### config.mk
export PLATFORM = ihp-sg13g2
export DESIGN_NAME = servo_pwm_multi
export DESIGN_NICKNAME = d
export VERILOG_FILES = /design/src/rtl/servo_pkg.sv /design/src/rtl/servo_pwm_chan.sv /design/src/rtl/servo_pwm_multi.sv
export SDC_FILE = /design/constraint.sdc
export NUM_CORES = 1
export LEC_CHECK = 0
export BUFFER_PORTS_ARGS = -buffer_cell sg13g2_buf_2
export CORE_UTILIZATION = 30
export DETAILED_ROUTE_END_ITERATION = 10
export SYNTH_ARGS = -nofsm -noshare
export SYNTH_HDL_FRONTEND = slang
export SYNTH_HIERARCHICAL = 1
export SYNTH_SLANG_ARGS = --single-unit
### constraint.sdc
create_clock -name sclk -period 4.35 [get_ports sclk]
set_input_delay 0.6525 -clock sclk [delete_from_list [all_inputs] [get_ports sclk]]
set_output_delay 0.6525 -clock sclk [all_outputs]
set_load 0.03 [all_outputs]
### src/rtl/servo_pkg.sv
// Shared constants, angle type and helper functions for the multi-channel servo PWM block.
// Latency: n/a (package only).
// Backpressure: n/a (package only).
//
// The frame/pulse constants here are the default values for the top-level
// parameters; instances may override them. The optional slew feature is
// selected with the SERVO_SLEW_EN macro (see servo_pwm_chan).
package servo_pkg;

  localparam int unsigned NUM_CH        = 4;
  localparam int unsigned ANGLE_W       = 9;
  localparam int unsigned MAX_ANGLE     = 270;
  localparam int unsigned RESET_ANGLE   = 135;
  localparam int unsigned PERIOD_CYC    = 1000000;  // 20 ms at 50 MHz
  localparam int unsigned MIN_PULSE_CYC = 25000;    // 0.5 ms high time at angle 0
  localparam int unsigned TICKS_PER_DEG = 370;
  localparam int unsigned SLEW_STEP     = 5;

  typedef logic [ANGLE_W-1:0] angle_t;

  // Saturate a requested angle to the largest legal angle.
  function automatic int unsigned clamp_angle(input int unsigned angle,
                                              input int unsigned max_angle);
    return (angle > max_angle) ? max_angle : angle;
  endfunction

  // High time in clock cycles for a given angle. Evaluated in 32-bit
  // arithmetic so it can be used for elaboration-time range checks.
  function automatic int unsigned pulse_cyc(input int unsigned angle,
                                            input int unsigned min_pulse,
                                            input int unsigned ticks_per_deg);
    return min_pulse + angle * ticks_per_deg;
  endfunction

endpackage

### src/rtl/servo_pwm_chan.sv
// One servo channel: target/active angle registers, optional slew limiter, pulse comparator.
// Latency: target written 1 cycle after accept; active follows target only at the frame boundary.
// Backpressure: none; a write is taken whenever wr_en is high.
//
// Ports:
//   sclk, rst  - clock, asynchronous active-high reset
//   cnt_nxt    - frame count the shared counter will hold next cycle
//   boundary   - high in the last cycle of a frame (count == PERIOD_CYC-1)
//   wr_en      - write wr_angle (already clamped) into the target register
//   busy       - registered: active angle differs from target angle
//   pwm        - registered servo pulse, aligned with the shared count
//
// Build option: `define SERVO_SLEW_EN to limit the per-frame change of the
// active angle to SLEW_STEP degrees; otherwise active jumps to target.
module servo_pwm_chan
#(
  parameter int unsigned ANGLE_W       = 9,
  parameter int unsigned RESET_ANGLE   = 135,
  parameter int unsigned MIN_PULSE_CYC = 25000,
  parameter int unsigned TICKS_PER_DEG = 370,
`ifdef SERVO_SLEW_EN
  parameter int unsigned SLEW_STEP     = 5,
`endif
  parameter int unsigned CNT_W         = 20
)
(
  input  logic               sclk,
  input  logic               rst,
  input  logic [CNT_W-1:0]   cnt_nxt,
  input  logic               boundary,
  input  logic               wr_en,
  input  logic [ANGLE_W-1:0] wr_angle,
  output logic               busy,
  output logic               pwm
);

  logic [ANGLE_W-1:0] target;
  logic [ANGLE_W-1:0] active;
  logic [ANGLE_W-1:0] tgt_nxt;
  logic [ANGLE_W-1:0] act_nxt;
  logic [ANGLE_W-1:0] act_step;   // value active takes at the next boundary
  logic [CNT_W-1:0]   thr;

  assign tgt_nxt = wr_en ? wr_angle : target;

`ifdef SERVO_SLEW_EN
  localparam int unsigned AW1 = ANGLE_W + 1;

  // Differences and candidate steps are one bit wider than an angle so the
  // comparisons never wrap; a downward step is only taken when the distance
  // exceeds SLEW_STEP, so active - SLEW_STEP stays above target (>= 0).
  logic [AW1-1:0] diff_up;
  logic [AW1-1:0] diff_dn;
  logic [AW1-1:0] step_up;
  logic [AW1-1:0] step_dn;

  always_comb begin
    diff_up  = {1'b0, target} - {1'b0, active};
    diff_dn  = {1'b0, active} - {1'b0, target};
    step_up  = {1'b0, active} + AW1'(SLEW_STEP);
    step_dn  = {1'b0, active} - AW1'(SLEW_STEP);
    act_step = target;
    if (target > active) begin
      if (diff_up > AW1'(SLEW_STEP)) begin
        act_step = step_up[ANGLE_W-1:0];
      end
    end else if (diff_dn > AW1'(SLEW_STEP)) begin
      act_step = step_dn[ANGLE_W-1:0];
    end
  end
`else
  assign act_step = target;
`endif

  // The boundary uses the target as it stands before any write landing in
  // the same cycle, so a command on the boundary waits one more frame.
  assign act_nxt = boundary ? act_step : active;

  // Comparing against next-cycle count and angle keeps the registered pulse
  // aligned with the count: the new angle governs the pulse from count 0.
  assign thr = CNT_W'(MIN_PULSE_CYC) + CNT_W'(act_nxt) * CNT_W'(TICKS_PER_DEG);

  always_ff @(posedge sclk or posedge rst) begin
    if (rst) begin
      target <= ANGLE_W'(RESET_ANGLE);
      active <= ANGLE_W'(RESET_ANGLE);
      busy   <= 1'b0;
      pwm    <= 1'b0;
    end else begin
      target <= tgt_nxt;
      active <= act_nxt;
      busy   <= (act_nxt != tgt_nxt);
      pwm    <= (cnt_nxt < thr);
    end
  end

endmodule

### src/rtl/servo_pwm_multi.sv
// N-channel hobby-servo PWM generator; angle commands commit only at 20 ms frame boundaries.
// Latency: command -> target 1 cycle; target -> pulse at the next frame start.
// Backpressure: cmd_ready is low only during reset and the first cycle after it; never stalls after that.
//
// Ports:
//   sclk, rst    - clock, asynchronous active-high reset
//   cmd_valid    - command present; accepted when cmd_ready is also high
//   cmd_ready    - block can accept a command
//   cmd_chan     - target channel; indices >= NUM_CH are accepted and dropped
//   cmd_angle    - requested angle in degrees, clamped to MAX_ANGLE
//   frame_start  - high during the cycle in which the frame count is 0
//   busy         - per channel: active angle != target angle
//   PWM          - per channel servo pulse
//
// Build option: `define SERVO_SLEW_EN to slew-limit each channel by
// SLEW_STEP degrees per frame; without it SLEW_STEP is ignored.
module servo_pwm_multi
#(
  parameter int unsigned NUM_CH        = servo_pkg::NUM_CH,
  parameter int unsigned ANGLE_W       = servo_pkg::ANGLE_W,
  parameter int unsigned MAX_ANGLE     = servo_pkg::MAX_ANGLE,
  parameter int unsigned RESET_ANGLE   = servo_pkg::RESET_ANGLE,
  parameter int unsigned PERIOD_CYC    = servo_pkg::PERIOD_CYC,
  parameter int unsigned MIN_PULSE_CYC = servo_pkg::MIN_PULSE_CYC,
  parameter int unsigned TICKS_PER_DEG = servo_pkg::TICKS_PER_DEG,
  parameter int unsigned SLEW_STEP     = servo_pkg::SLEW_STEP,
  localparam int unsigned CH_W         = (NUM_CH > 1) ? $clog2(NUM_CH) : 1
)
(
  input  logic               sclk,
  input  logic               rst,
  input  logic               cmd_valid,
  output logic               cmd_ready,
  input  logic [CH_W-1:0]    cmd_chan,
  input  logic [ANGLE_W-1:0] cmd_angle,
  output logic               frame_start,
  output logic [NUM_CH-1:0]  busy,
  output logic [NUM_CH-1:0]  PWM
);

  import servo_pkg::*;

  localparam int unsigned CNT_W = $clog2(PERIOD_CYC);

  // ---------------------------------------------------------------- checks
  if (NUM_CH < 1 || NUM_CH > 16) begin : g_bad_num_ch
    $error("servo_pwm_multi: NUM_CH must be 1..16");
  end
  if (MAX_ANGLE >= (1 << ANGLE_W)) begin : g_bad_angle_w
    $error("servo_pwm_multi: MAX_ANGLE does not fit in ANGLE_W bits");
  end
  if (RESET_ANGLE > MAX_ANGLE) begin : g_bad_reset_angle
    $error("servo_pwm_multi: RESET_ANGLE exceeds MAX_ANGLE");
  end
  if (pulse_cyc(MAX_ANGLE, MIN_PULSE_CYC, TICKS_PER_DEG) >= PERIOD_CYC) begin : g_bad_pulse
    $error("servo_pwm_multi: widest pulse does not fit inside one frame");
  end
  if (SLEW_STEP > MAX_ANGLE) begin : g_bad_slew
    $error("servo_pwm_multi: SLEW_STEP exceeds MAX_ANGLE");
  end

  // ---------------------------------------------------------- frame timing
  logic               run;        // low in reset and for the first cycle after it
  logic [CNT_W-1:0]   cnt;
  logic [CNT_W-1:0]   cnt_nxt;
  logic               boundary;
  logic               accept;
  logic [ANGLE_W-1:0] cmd_angle_c;

  assign boundary = run && (cnt == CNT_W'(PERIOD_CYC - 1));

  // The counter idles at 0 until run is set, so the first frame after reset
  // begins exactly one cycle after release, together with frame_start.
  always_comb begin
    cnt_nxt = cnt + CNT_W'(1);
    if (!run || boundary) begin
      cnt_nxt = '0;
    end
  end

  always_ff @(posedge sclk or posedge rst) begin
    if (rst) begin
      run         <= 1'b0;
      cnt         <= '0;
      frame_start <= 1'b0;
    end else begin
      run         <= 1'b1;
      cnt         <= cnt_nxt;
      frame_start <= (cnt_nxt == '0);
    end
  end

  // ------------------------------------------------------------- commands
  assign cmd_ready   = run;
  assign accept      = cmd_valid && cmd_ready;
  assign cmd_angle_c = ANGLE_W'(clamp_angle(32'(cmd_angle), MAX_ANGLE));

  // ------------------------------------------------------------- channels
  // An out-of-range cmd_chan matches no channel, so the command is dropped.
  for (genvar i = 0; i < NUM_CH; i++) begin : g_ch
    servo_pwm_chan #(
      .ANGLE_W       (ANGLE_W),
      .RESET_ANGLE   (RESET_ANGLE),
      .MIN_PULSE_CYC (MIN_PULSE_CYC),
      .TICKS_PER_DEG (TICKS_PER_DEG),
`ifdef SERVO_SLEW_EN
      .SLEW_STEP     (SLEW_STEP),
`endif
      .CNT_W         (CNT_W)
    ) u_chan (
      .sclk     (sclk),
      .rst      (rst),
      .cnt_nxt  (cnt_nxt),
      .boundary (boundary),
      .wr_en    (accept && (cmd_chan == CH_W'(i))),
      .wr_angle (cmd_angle_c),
      .busy     (busy[i]),
      .pwm      (PWM[i])
    );
  end

endmodule

==> results of run 1 <==
## repair_timing
item,4_1_cts,5_1_grt
endpoints found under the setup margin,0,4
setup buffers,0,63
resized for setup,0,32
endpoints found under the hold margin,0,0
hold buffers,0,0
## registers in the layout, summed over array words and instances (netlist names)
name	flops
g_ch.u_chan/act_step	36
g_ch.u_chan/active	36
g_ch.u_chan/pwm	4
cmd_ready	1
frame_start	1
cnt	20
g_ch.u_chan/busy	4
## cells by family after synthesis
logic type	after synthesis	share of synthesized area, %
buf+inv	292	10.0
flops	102	16.6
other cells	1	0.0242
simple gates	963	29.2
compound gates	584	21.0
mux	108	6.53
xor+xnor	344	16.6
## layout make-up
type | count | area share (%)
clock buffers | 17 | 2.49
clock inverters | 10 | 0.176
inverters | 107 | 2.25
multi-input cells | 1999 | 71.4
flip-flops and latches | 102 | 16.1
tie cells | 1 | 0.0234
repair buffers | 302 | 7.55
## cells in the final DEF (no fill, tap or decap), types with 61 or more instances in the layout
cell type	count
a21o_1	61
a21oi_1	134
a221oi_1	96
and2_1	105
buf_1	236
buf_2	63
dfrbpq_1	102
inv_1	86
mux2_1	107
nand2_1	160
nand3_1	97
nor2_1	165
o21ai_1	212
or2_1	64
xnor2_1	231
xor2_1	113
## metal layers
metal / up-vias / part of all wire [%] / GRT usage (%)
Metal1: 8715 / - / -
Metal2: 7783 / 50 / 16.0
Metal3: 430 / 47 / 11.9
Metal4: 4 / 3.6 / 0.0887
Metal5: - / 0.060 / 0
## through the flow
stage / instances / cell area, um2 / hold WS, ns
global route: 2538 / 31000 / 0.340
finish: 2538 / 31000 / 0.328
global placement: 2448 / 29500 / 0.314
floorplan: 2394 / 30000 / 0.292
detailed placement: 2448 / 29500 / 0.317
CTS: 2475 / 30300 / 0.325
## power by group
| group | switching, mW | total (mW) | internal (mW) |
|---|---|---|---|
| registers | 0.0892 | 1.43 | 1.34 |
| logic | 0.175 | 0.342 | 0.167 |
| clock network | 0.349 | 0.925 | 0.572 |
## critical path, cell delays in order, from the launching register on
cell	delay, ns
dfrbpq_1	0.23
and4_2	0.22
nand4_1	0.17
nor3_2	0.14
buf_4	0.16
buf_2	0.15
and2_1	0.12
a21oi_2	0.05
inv_4	0.05
buf_1	0.16
buf_2	0.17
mux2_1	0.11
a221oi_1	0.06
or4_1	0.24
a221oi_1	0.17
buf_1	0.14
nand2_1	0.10
o21ai_1	0.17
o21ai_1	0.13
xor2_1	0.14
a21oi_2	0.12
and2_2	0.15
nor2_2	0.06
a221oi_1	0.28
buf_1	0.14
and4_1	0.16
a221oi_1	0.09
a21oi_2	0.14
## final timing paths
path / to / startpoint
setup / recovery: g_ch[2].u_chan/pwm$_DFF_PP0_ / cnt[0]$_DFF_PP0_
hold / removal: cnt[0]$_DFF_PP0_ / cnt[0]$_DFF_PP0_
setup reg to reg: g_ch[2].u_chan/pwm$_DFF_PP0_ / cnt[0]$_DFF_PP0_
hold reg to reg: cnt[0]$_DFF_PP0_ / cnt[0]$_DFF_PP0_
max in group asynchronous: g_ch[0].u_chan/active[2]$_DFF_PP1_ / rst
min in group asynchronous: g_ch[3].u_chan/act_step[6]$_DFF_PP0_ / rst
==> metrics.md, run 1 <==
| Metric | Value |
|---|---|
| Initial Utilization | 30.3% |
| Final Core Density | 31.2% |
| WS Path Type | reg2reg |
| Final setup fails | 0 |
| Endpoints failing hold | 0 |
| Layout area overhead | 3.11% |
| R2R Setup Slk | 0.20 ns |
| DR vias/cell | 6.67 |
| HPWL after DPL | 52.3 mm |
| Max_cap viols | 0 |
| Top post-synthesis cells by count | xnor2_1 (231), o21ai_1 (212), nor2_1 (169) |
| Worst Reg-to-Reg Cells | 27 |
| Sequential-to-total area share from yosys stat | 16.6% |
| Clock period minus final worst setup slack | 4.15 ns |
| Hold Crit Class | reg2reg |
| Num tapcells | 0 |
| Critical path peak fanout | 8 |
| CTS tree | built |
| Synth top area share | 16.6% |
| Final worst slack | 0.205 ns |
| Residual overflow from global routing | 0 |
| Worst-Skew Late Latency | 0.23 ns |
| Setup TNS | 0 ns |
| Post-place setup slack | 0.0932 ns |
| Clk buf depth | 2 |
| Core ar. | 99100 um2 |
| Port bufs | 23 |
| Synth area leaders | dfrbpq_1 (17%), xnor2_1 (11%), mux2_1 (6.5%), o21ai_1 (6.4%), xor2_1 (5.5%) |
| DR iter-0 viols | 1039 |
| Via count | 16.9k |
| Max Freq | 241 MHz |
| Antenna Diode Count | 0 |
| Mapped Cells | 2394 |
| Slew @ Worst Pin | 0.931 ns |
| Vias in the first global route | 16.3k |
| PwrDens | 87.1 nW/um2 |
| Worst hold stages | 1 |
| First-pass GRT wire length | 104 mm |
| ANT nets after route | 0 |
| Detailed-route wire length per cell | 26.4 um |
| Post-synth top flop | dfrbpq_1 |
| Critical Path AT | 4.23 ns |
| CP endpoint kind | register |
| Post-Syn Area per Cell | 12.5 um2 |
| Max_slew headroom | 62.9% |
| Post-synth top area cell | dfrbpq_1 |
| Reg area | 5000 um2 |
| Die Wd | 351 um |
| Fillers | 6781 |
| DR pass1 iterations | 4 |
| Final period utilization | 95.3% |
| DRC | 0 |
| Final Max Tran Viols | 0 |
| H-tree depth | 4 |
| Max-fanout violation count | 1 |
| VDD IR max | 3.34 mV |
| Synth unique cells | 41 |
| Failing checks | fanout limit |
| Metal4 Routed Length | 2.45 mm |
| Synthesized area | 30000 um2 |
| CTS Buf Count | 17 |
| Die footprint | 123000 um2 |
| Rows | 83 |
| Area taken by multi-input logic gates | 22100 um2 |
| Critical Path RT | 4.44 ns |
| Clock Tree Root | buf_16 |
| Yosys warns | 7 |
| Layout Skew | 0.0108 ns |
| Clock sink count | 102 |
| Total power | 2.70 mW |
| IO Pins | 24 |
| Status | complete, but fails checks |
| GPL Wtd Cong | 0.483 |
| Wire length on Metal2 | 33.2 mm |
| Share of cells above drive strength 1 | 7.88% |
| Yosys reg bits | 102 |
| Pleak | 4370 nW |
| Aggregate routed wire length | 67.1 mm |
| Metal3 WL | 31.4 mm |
| Clock-pin transition on the worst setup and hold timing paths | 0.03 ns |
| Total track usage | 6.90% |
| Syn nets | 2408 |
| Startpoint Class | register |
| Initial antenna violation count | 0 |
| Largest net degree at the start of global routing | 17 |
| Most common cell in the netlist | xnor2_1 |
| Final #Nets | 2544 |
| Die height | 351 um |
Power figures use the tool's default switching activity.
==> inputs of run 2 (changes only) <==
==> constraint.sdc (replaced) <==
create_clock -name sclk -period 4.35 [get_ports sclk]
set_input_delay 0.2175 -clock sclk [delete_from_list [all_inputs] [get_ports sclk]]
set_output_delay 0.2175 -clock sclk [all_outputs]
set_load 0.03 [all_outputs]
==> metrics.md, run 2 (synthesis results as in run 1) <==
| Metric | Value |
|---|---|
| Status | complete, but fails checks |
| Failing checks | fanout limit |
| Area taken by multi-input logic gates | 22100 um2 (about the same) |
| Setup crit start | cnt[18]$_DFF_PP0_ |
| Metal3 Use GR | 11.8% (-0.085 points) |
| Busiest grt layer | Metal2 |
| Detailed-route wire length per cell | 26.2 um (-0.79%) |
| Clock-pin transition on the worst setup and hold timing paths | 0.03 ns (about the same) |
| Reg area | 5000 um2 (unchanged) |
| Max-fanout violation count | 1 (unchanged) |
| IO Pins | 24 (unchanged) |
| Post-place setup slack | 0.111 ns (+0.0179 ns) |
| Fillers | 6743 (-0.56%) |
| Max Freq | 243 MHz (+0.94%) |
| Final Core Density | 31.4% (+0.12 points) |
| Pleak | 4370 nW (about the same) |
| Layout Skew | 0.00573 ns (-0.00505 ns) |
| CTS Buf Count | 17 (unchanged) |
| Total track usage | 6.86% (-0.047 points) |
| Share of cells above drive strength 1 | 8.24% (+0.36 points) |
| R2R Setup Slk | 0.24 ns (+0.04 ns) |
| Initial Utilization | 30.3% (unchanged) |
| Most frequent cells in the layout | buf_1 (238), xnor2_1 (231), o21ai_1 (212) |
| Die Wd | 351 um (unchanged) |
| RSZ-0062 raised after global routing | yes |
| Vias in the first global route | 16.3k (+0.067%) |
| Clk buf depth | 2 (unchanged) |
| Layout area overhead | 3.50% |
| Metal4 Routed Length | 2.77 mm (+13%) |
| Num tapcells | 0 (unchanged) |
| Setup TNS | 0 ns (unchanged) |
| Final period utilization | 94.4% (-0.89 points) |
| WS Path Type | reg2reg |
| Clock period minus final worst setup slack | 4.11 ns (-0.0385 ns) |
| Max_cap viols | 0 (unchanged) |
| Max_slew headroom | 74.4% (+12 points) |
| Post-CTS Hold Buffers | 0 (unchanged) |
| Via count | 16.8k (-0.67%) |
| Clock sink count | 102 (unchanged) |
| Die footprint | 123000 um2 (unchanged) |
| Clock Tree Root | buf_16 |
| DRC | 0 (unchanged) |
| FF-to-FF Start | cnt[18]$_DFF_PP0_ |
| Worst-Skew Late Latency | 0.22 ns (about the same) |
| CP endpoint kind | register |
| Final Max Tran Viols | 0 (unchanged) |
| Placed cells | 2448 (unchanged) |
| DR iter-0 viols | 979 (-5.8%) |
| Initial antenna violation count | 1 (+1) |
| Slew @ Worst Pin | 0.642 ns (-0.289 ns) |
| Rows | 83 (unchanged) |
| Reg2reg end | g_ch[1].u_chan/pwm$_DFF_PP0_ |
| Residual overflow from global routing | 0 (unchanged) |
| Antenna Diode Count | 0 (unchanged) |
| Final #Nets | 2553 (+0.35%) |
| Fin cells | 2547 (+0.35%) |
| DR pass1 iterations | 4 (unchanged) |
| H-tree depth | 4 (unchanged) |
| Final setup fails | 0 (unchanged) |
| CP Capture Point | g_ch[1].u_chan/pwm$_DFF_PP0_ |
| Metal4 usage | 0.290% (+0.20 points) |
| Port bufs | 23 (unchanged) |
| Endpoints failing hold | 0 (unchanged) |
| Core ar. | 99100 um2 (unchanged) |
| Worst Reg-to-Reg Cells | 25 (-7.4%) |
| Wire length on Metal2 | 33.0 mm (-0.76%) |
| Critical path peak fanout | 7 (-1) |
| Aggregate routed wire length | 66.8 mm (-0.44%) |
| DR vias/cell | 6.60 (-1.0%) |
| PwrDens | 86.6 nW/um2 (-0.56%) |
| Final worst slack | 0.243 ns (+0.0385 ns) |
| GPL Wtd Cong | 0.486 (+0.60%) |
| First-pass GRT wire length | 103 mm (-0.49%) |
| Metal3 WL | 30.9 mm (-1.5%) |
| ANT nets after route | 0 (unchanged) |
| Critical Path RT | 4.45 ns (about the same) |
| Die height | 351 um (unchanged) |
| HPWL after DPL | 52.3 mm (-0.11%) |
| Startpoint Class | register |
| Hold Crit Class | in2reg |
| CTS tree | built |
| VDD IR max | 4.69 mV (+40%) |
| Most common cell after layout, fill and taps aside | buf_1 |
| Critical Path AT | 4.21 ns (-0.02 ns) |
| Metal2 Resource Use GR | 15.6% (-0.37 points) |
| Largest net degree at the start of global routing | 17 (unchanged) |
| Hold Worst Slack | 0.317 ns (-0.0108 ns) |
## run 2: cell types whose count changed in the layout (fill, tap and decap cells not counted), sizes merged
cell  previous run  this run
buf            319       328
## run 2: area by class of cell
| type | count | area share [%] |
|---|---|---|
| sequential | 102 | 16.1 |
| clock inverter | 10 | 0.175 |
| inverter | 107 | 2.25 |
| timing repair buffer | 311 | 7.85 |
| tie | 1 | 0.0233 |
| multi-input combinational | 1999 | 71.1 |
| clock buffer | 17 | 2.48 |
## run 2: how the worst min path moves through the flow
stage	startpoint	end	slack [ns]	depth (start not counted)
3_5_place_dp	cnt[0]$_DFF_PP0_	cnt[0]$_DFF_PP0_	0.32	1
3_3_place_gp	cnt[0]$_DFF_PP0_	cnt[0]$_DFF_PP0_	0.31	1
2_1_floorplan	cnt[0]$_DFF_PP0_	cnt[0]$_DFF_PP0_	0.29	1
5_1_grt	cmd_chan[0]	g_ch[2].u_chan/act_step[0]$_DFF_PP1_	0.29	3
6_report	cmd_chan[0]	g_ch[2].u_chan/act_step[0]$_DFF_PP1_	0.32	3
4_1_cts	cmd_chan[0]	g_ch[2].u_chan/act_step[1]$_DFF_PP1_	0.27	3
## run 2: worst max-delay path: stages, from the launching register on
cell and delay (ns):
dfrbpq_1 0.21, nand4_1 0.19, or4_1 0.26, nor3_2 0.13, buf_1 0.13, buf_1 0.16
buf_2 0.16, mux2_1 0.27, buf_1 0.16, nand2_1 0.10, a21oi_1 0.07, a221oi_1 0.17
xor2_1 0.18, a221oi_1 0.28, buf_1 0.13, nor2_1 0.06, xor2_1 0.16, and4_2 0.25
a21oi_2 0.10, a22oi_1 0.13, a21oi_1 0.09, o21ai_1 0.17, nand3_1 0.12, and4_1 0.11
a221oi_1 0.15, a21oi_1 0.09
## run 2: timing repair
| item | 4_1_cts | 5_1_grt |
|---|---|---|
| setup buffers | 0 | 72 |
| endpoints found under the setup margin | 0 | 4 |
| resized for setup | 0 | 47 |
## run 2: per-stage QoR
| stage | total power [mW] | area, um2 |
|---|---|---|
| after floorplan | 1.73 | 30000 |
| after global placement | 1.77 | 29500 |
| after detailed placement | 1.78 | 29500 |
| after CTS | 2.70 | 30300 |
| after global routing | 2.78 | 31100 |
| final | 2.69 | 31100 |
## run 2: where the power goes
| part | internal, mW | switching, mW |
|---|---|---|
| clock | 0.572 | 0.345 |
| sequential | 1.34 | 0.0888 |
| combinational | 0.167 | 0.174 |
## run 2: layer usage
layer | up-vias | part of all wire [%]
Metal2 | 7644 | 49
Metal5 | - | 0.20
Metal3 | 430 | 46
Metal1 | 8741 | -
Metal4 | 4 | 4.2
==> inputs of run 3 (changes only) <==
CORE_ASPECT_RATIO = 0.75   (was not set)
HOLD_SLACK_MARGIN = 0.03   (was not set)
==> metrics.md, run 3 (synthesis results as in run 1) <==
| Metric | Value |
|---|---|
| Status | complete, but fails checks |
| Failing checks | fanout limit |
| Slew @ Worst Pin | 0.563 ns (-0.0795 ns) |
| Vias in the first global route | 17.1k (+4.8%) |
| Area taken by multi-input logic gates | 22100 um2 (about the same) |
| H-tree depth | 4 (unchanged) |
| Layout Cell Area excl Fill | 31200 um2 (+0.51%) |
| Pleak | 4370 nW (about the same) |
| Clock period minus final worst setup slack | 4.14 ns (+0.0368 ns) |
| Final worst slack | 0.206 ns (-0.0368 ns) |
| Max_slew headroom | 77.5% (+3.2 points) |
| First-pass GRT wire length | 108 mm (+4.8%) |
| Worst hold stages | 2 (-1) |
| Residual overflow from global routing | 0 (unchanged) |
| Endpoints failing hold | 0 (unchanged) |
| Layout area overhead | 4.02% |
| Fillers | 6776 (+0.49%) |
| Share of cells above drive strength 1 | 8.03% (-0.21 points) |
| Final Max Tran Viols | 0 (unchanged) |
| Rows | 72 (-13%) |
| Max Freq | 241 MHz (-0.89%) |
| Metal4 Routed Length | 2.07 mm (-25%) |
| Clk buf depth | 2 (unchanged) |
| Num tapcells | 0 (unchanged) |
| CP dominant cell by count | a221oi_1 |
| CTS tree | built |
| Core ar. | 99300 um2 (+0.19%) |
| IO Pins | 24 (unchanged) |
| Die footprint | 124000 um2 (+0.19%) |
| Hold Crit Class | in2reg |
| CP max stage delay | 0.29 ns (about the same) |
| Die height | 309 um (-12%) |
| Initial Utilization | 30.2% (-0.059 points) |
| Reg2reg end | g_ch[0].u_chan/pwm$_DFF_PP0_ |
| Max-fanout violation count | 1 (unchanged) |
| WS Path Type | reg2reg |
| Clock sink count | 102 (unchanged) |
| Final setup fails | 0 (unchanged) |
| Most common cell after layout, fill and taps aside | buf_1 |
| Total track usage | 7.19% (+0.33 points) |
| Launch point of the worst hold path | cmd_angle[8] |
| VDD IR max | 4.84 mV (+3.2%) |
| Antenna Diode Count | 0 (unchanged) |
| Metal3 WL | 36.2 mm (+17%) |
| PwrDens | 85.3 nW/um2 (-1.4%) |
| DR iter-0 viols | 1124 (+15%) |
| Final period utilization | 95.3% (+0.85 points) |
| R2R Setup Slk | 0.21 ns (-0.04 ns) |
| Clock Tree Root | buf_16 |
| Critical Path RT | 4.46 ns (about the same) |
| Slowest library cell on the worst path | a221oi_1 |
| DRC | 0 (unchanged) |
| Worst Reg-to-Reg Cells | 25 (unchanged) |
| CP endpoint kind | register |
| FF-to-FF Start | cnt[18]$_DFF_PP0_ |
| Critical path peak fanout | 8 (+1) |
| Critical Path AT | 4.25 ns (+0.04 ns) |
| Worst-Skew Late Latency | 0.23 ns (about the same) |
| DR vias/cell | 6.71 (+1.6%) |
| Clock-pin transition on the worst setup and hold timing paths | 0.03 ns (about the same) |
| Total power | 2.67 mW (-0.94%) |
| Placed cells | 2479 (+1.3%) |
| Aggregate routed wire length | 69.9 mm (+4.7%) |
| Worst hold endpoint | g_ch[2].u_chan/act_step[8]$_DFF_PP0_ |
| Startpoint Class | register |
| GPL Wtd Cong | 0.467 (-3.9%) |
| Die Wd | 400 um (+14%) |
| Layout Skew | 0.00965 ns (+0.00392 ns) |
| Largest net degree at the start of global routing | 17 (unchanged) |
| Fin cells | 2564 (+0.67%) |
| Most frequent cells in the layout | buf_1 (261), xnor2_1 (231), o21ai_1 (212) |
| Setup TNS | 0 ns (unchanged) |
| Max_cap viols | 0 (unchanged) |
| Post-place setup slack | 0.0661 ns (-0.0450 ns) |
| Port bufs | 23 (unchanged) |
| Via count | 17.2k (+2.3%) |
| Initial antenna violation count | 0 (-1) |
| Max Used Layer | Metal5 |
| Post-DP Area | 29800 um2 (+0.91%) |
| Wire length on Metal2 | 31.6 mm (-4.2%) |
| Final #Nets | 2570 (+0.67%) |
| HPWL after DPL | 56.1 mm (+7.4%) |
| DR pass1 iterations | 5 (+1) |
| Detailed-route wire length per cell | 27.3 um (+4.0%) |
| Post-CTS Hold Buffers | 0 (unchanged) |
| Reg area | 5000 um2 (unchanged) |
| ANT nets after route | 0 (unchanged) |
| CTS Buf Count | 17 (unchanged) |
run 3: worst max-delay path: cells and delay by family (launching register included):
kind / cells / cell delay [ns]
muxes: 2 / 0.42
DFF: 1 / 0.20
and+or+nand+nor: 7 / 1.27
AOI/OAI and AO/OA: 10 / 1.35
buffers and inverters: 6 / 0.79
run 3: area by class of cell:
| class | instances | share of cell area [%] |
|---|---|---|
| Clock buffer | 17 | 2.47 |
| Inverter | 107 | 2.24 |
| Clock inverter | 10 | 0.174 |
| Multi-Input combinational cell | 1999 | 70.8 |
| Tie cell | 1 | 0.0232 |
| Sequential cell | 102 | 16.0 |
| Timing Repair Buffer | 328 | 8.31 |
run 3: per-stage QoR:
step	hold WS (ns)	util, %
finish	0.292	31.5
global placement	0.314	30.0
global route	0.281	31.5
detailed placement	0.324	30.0
floorplan	0.292	-
CTS	0.256	30.8
run 3: repair_timing:
item,CTS,global route
gates resized for setup,0,44
endpoints found under the setup margin,0,4
setup buffers,0,58
run 3: how the worst max path moves through the flow:
stage | cells after the start | end | slack, ns | start
after floorplan | 24 | g_ch[0].u_chan/pwm$_DFF_PP0_ | 0.24 | cnt[2]$_DFF_PP0_
after global placement | 26 | g_ch[0].u_chan/pwm$_DFF_PP0_ | 0.09 | cnt[17]$_DFF_PP0_
after detailed placement | 25 | g_ch[0].u_chan/pwm$_DFF_PP0_ | 0.07 | cnt[17]$_DFF_PP0_
after CTS | 27 | g_ch[3].u_chan/pwm$_DFF_PP0_ | 0.04 | cnt[17]$_DFF_PP0_
after global routing | 28 | g_ch[0].u_chan/pwm$_DFF_PP0_ | -0.06 | cnt[18]$_DFF_PP0_
final | 25 | g_ch[0].u_chan/pwm$_DFF_PP0_ | 0.21 | cnt[18]$_DFF_PP0_
run 3: layer usage:
layer   GRT usage, %  up-vias
Metal5             0        -
Metal4         0.151        4
Metal1             -     8783
Metal2          14.7     8046
Metal3          13.9      366
run 3: where the power goes:
| group | switching (mW) | total (mW) | internal (mW) |
|---|---|---|---|
| Combinational | 0.178 | 0.345 | 0.167 |
| Sequential | 0.0908 | 1.43 | 1.34 |
| Clock | 0.314 | 0.890 | 0.571 |
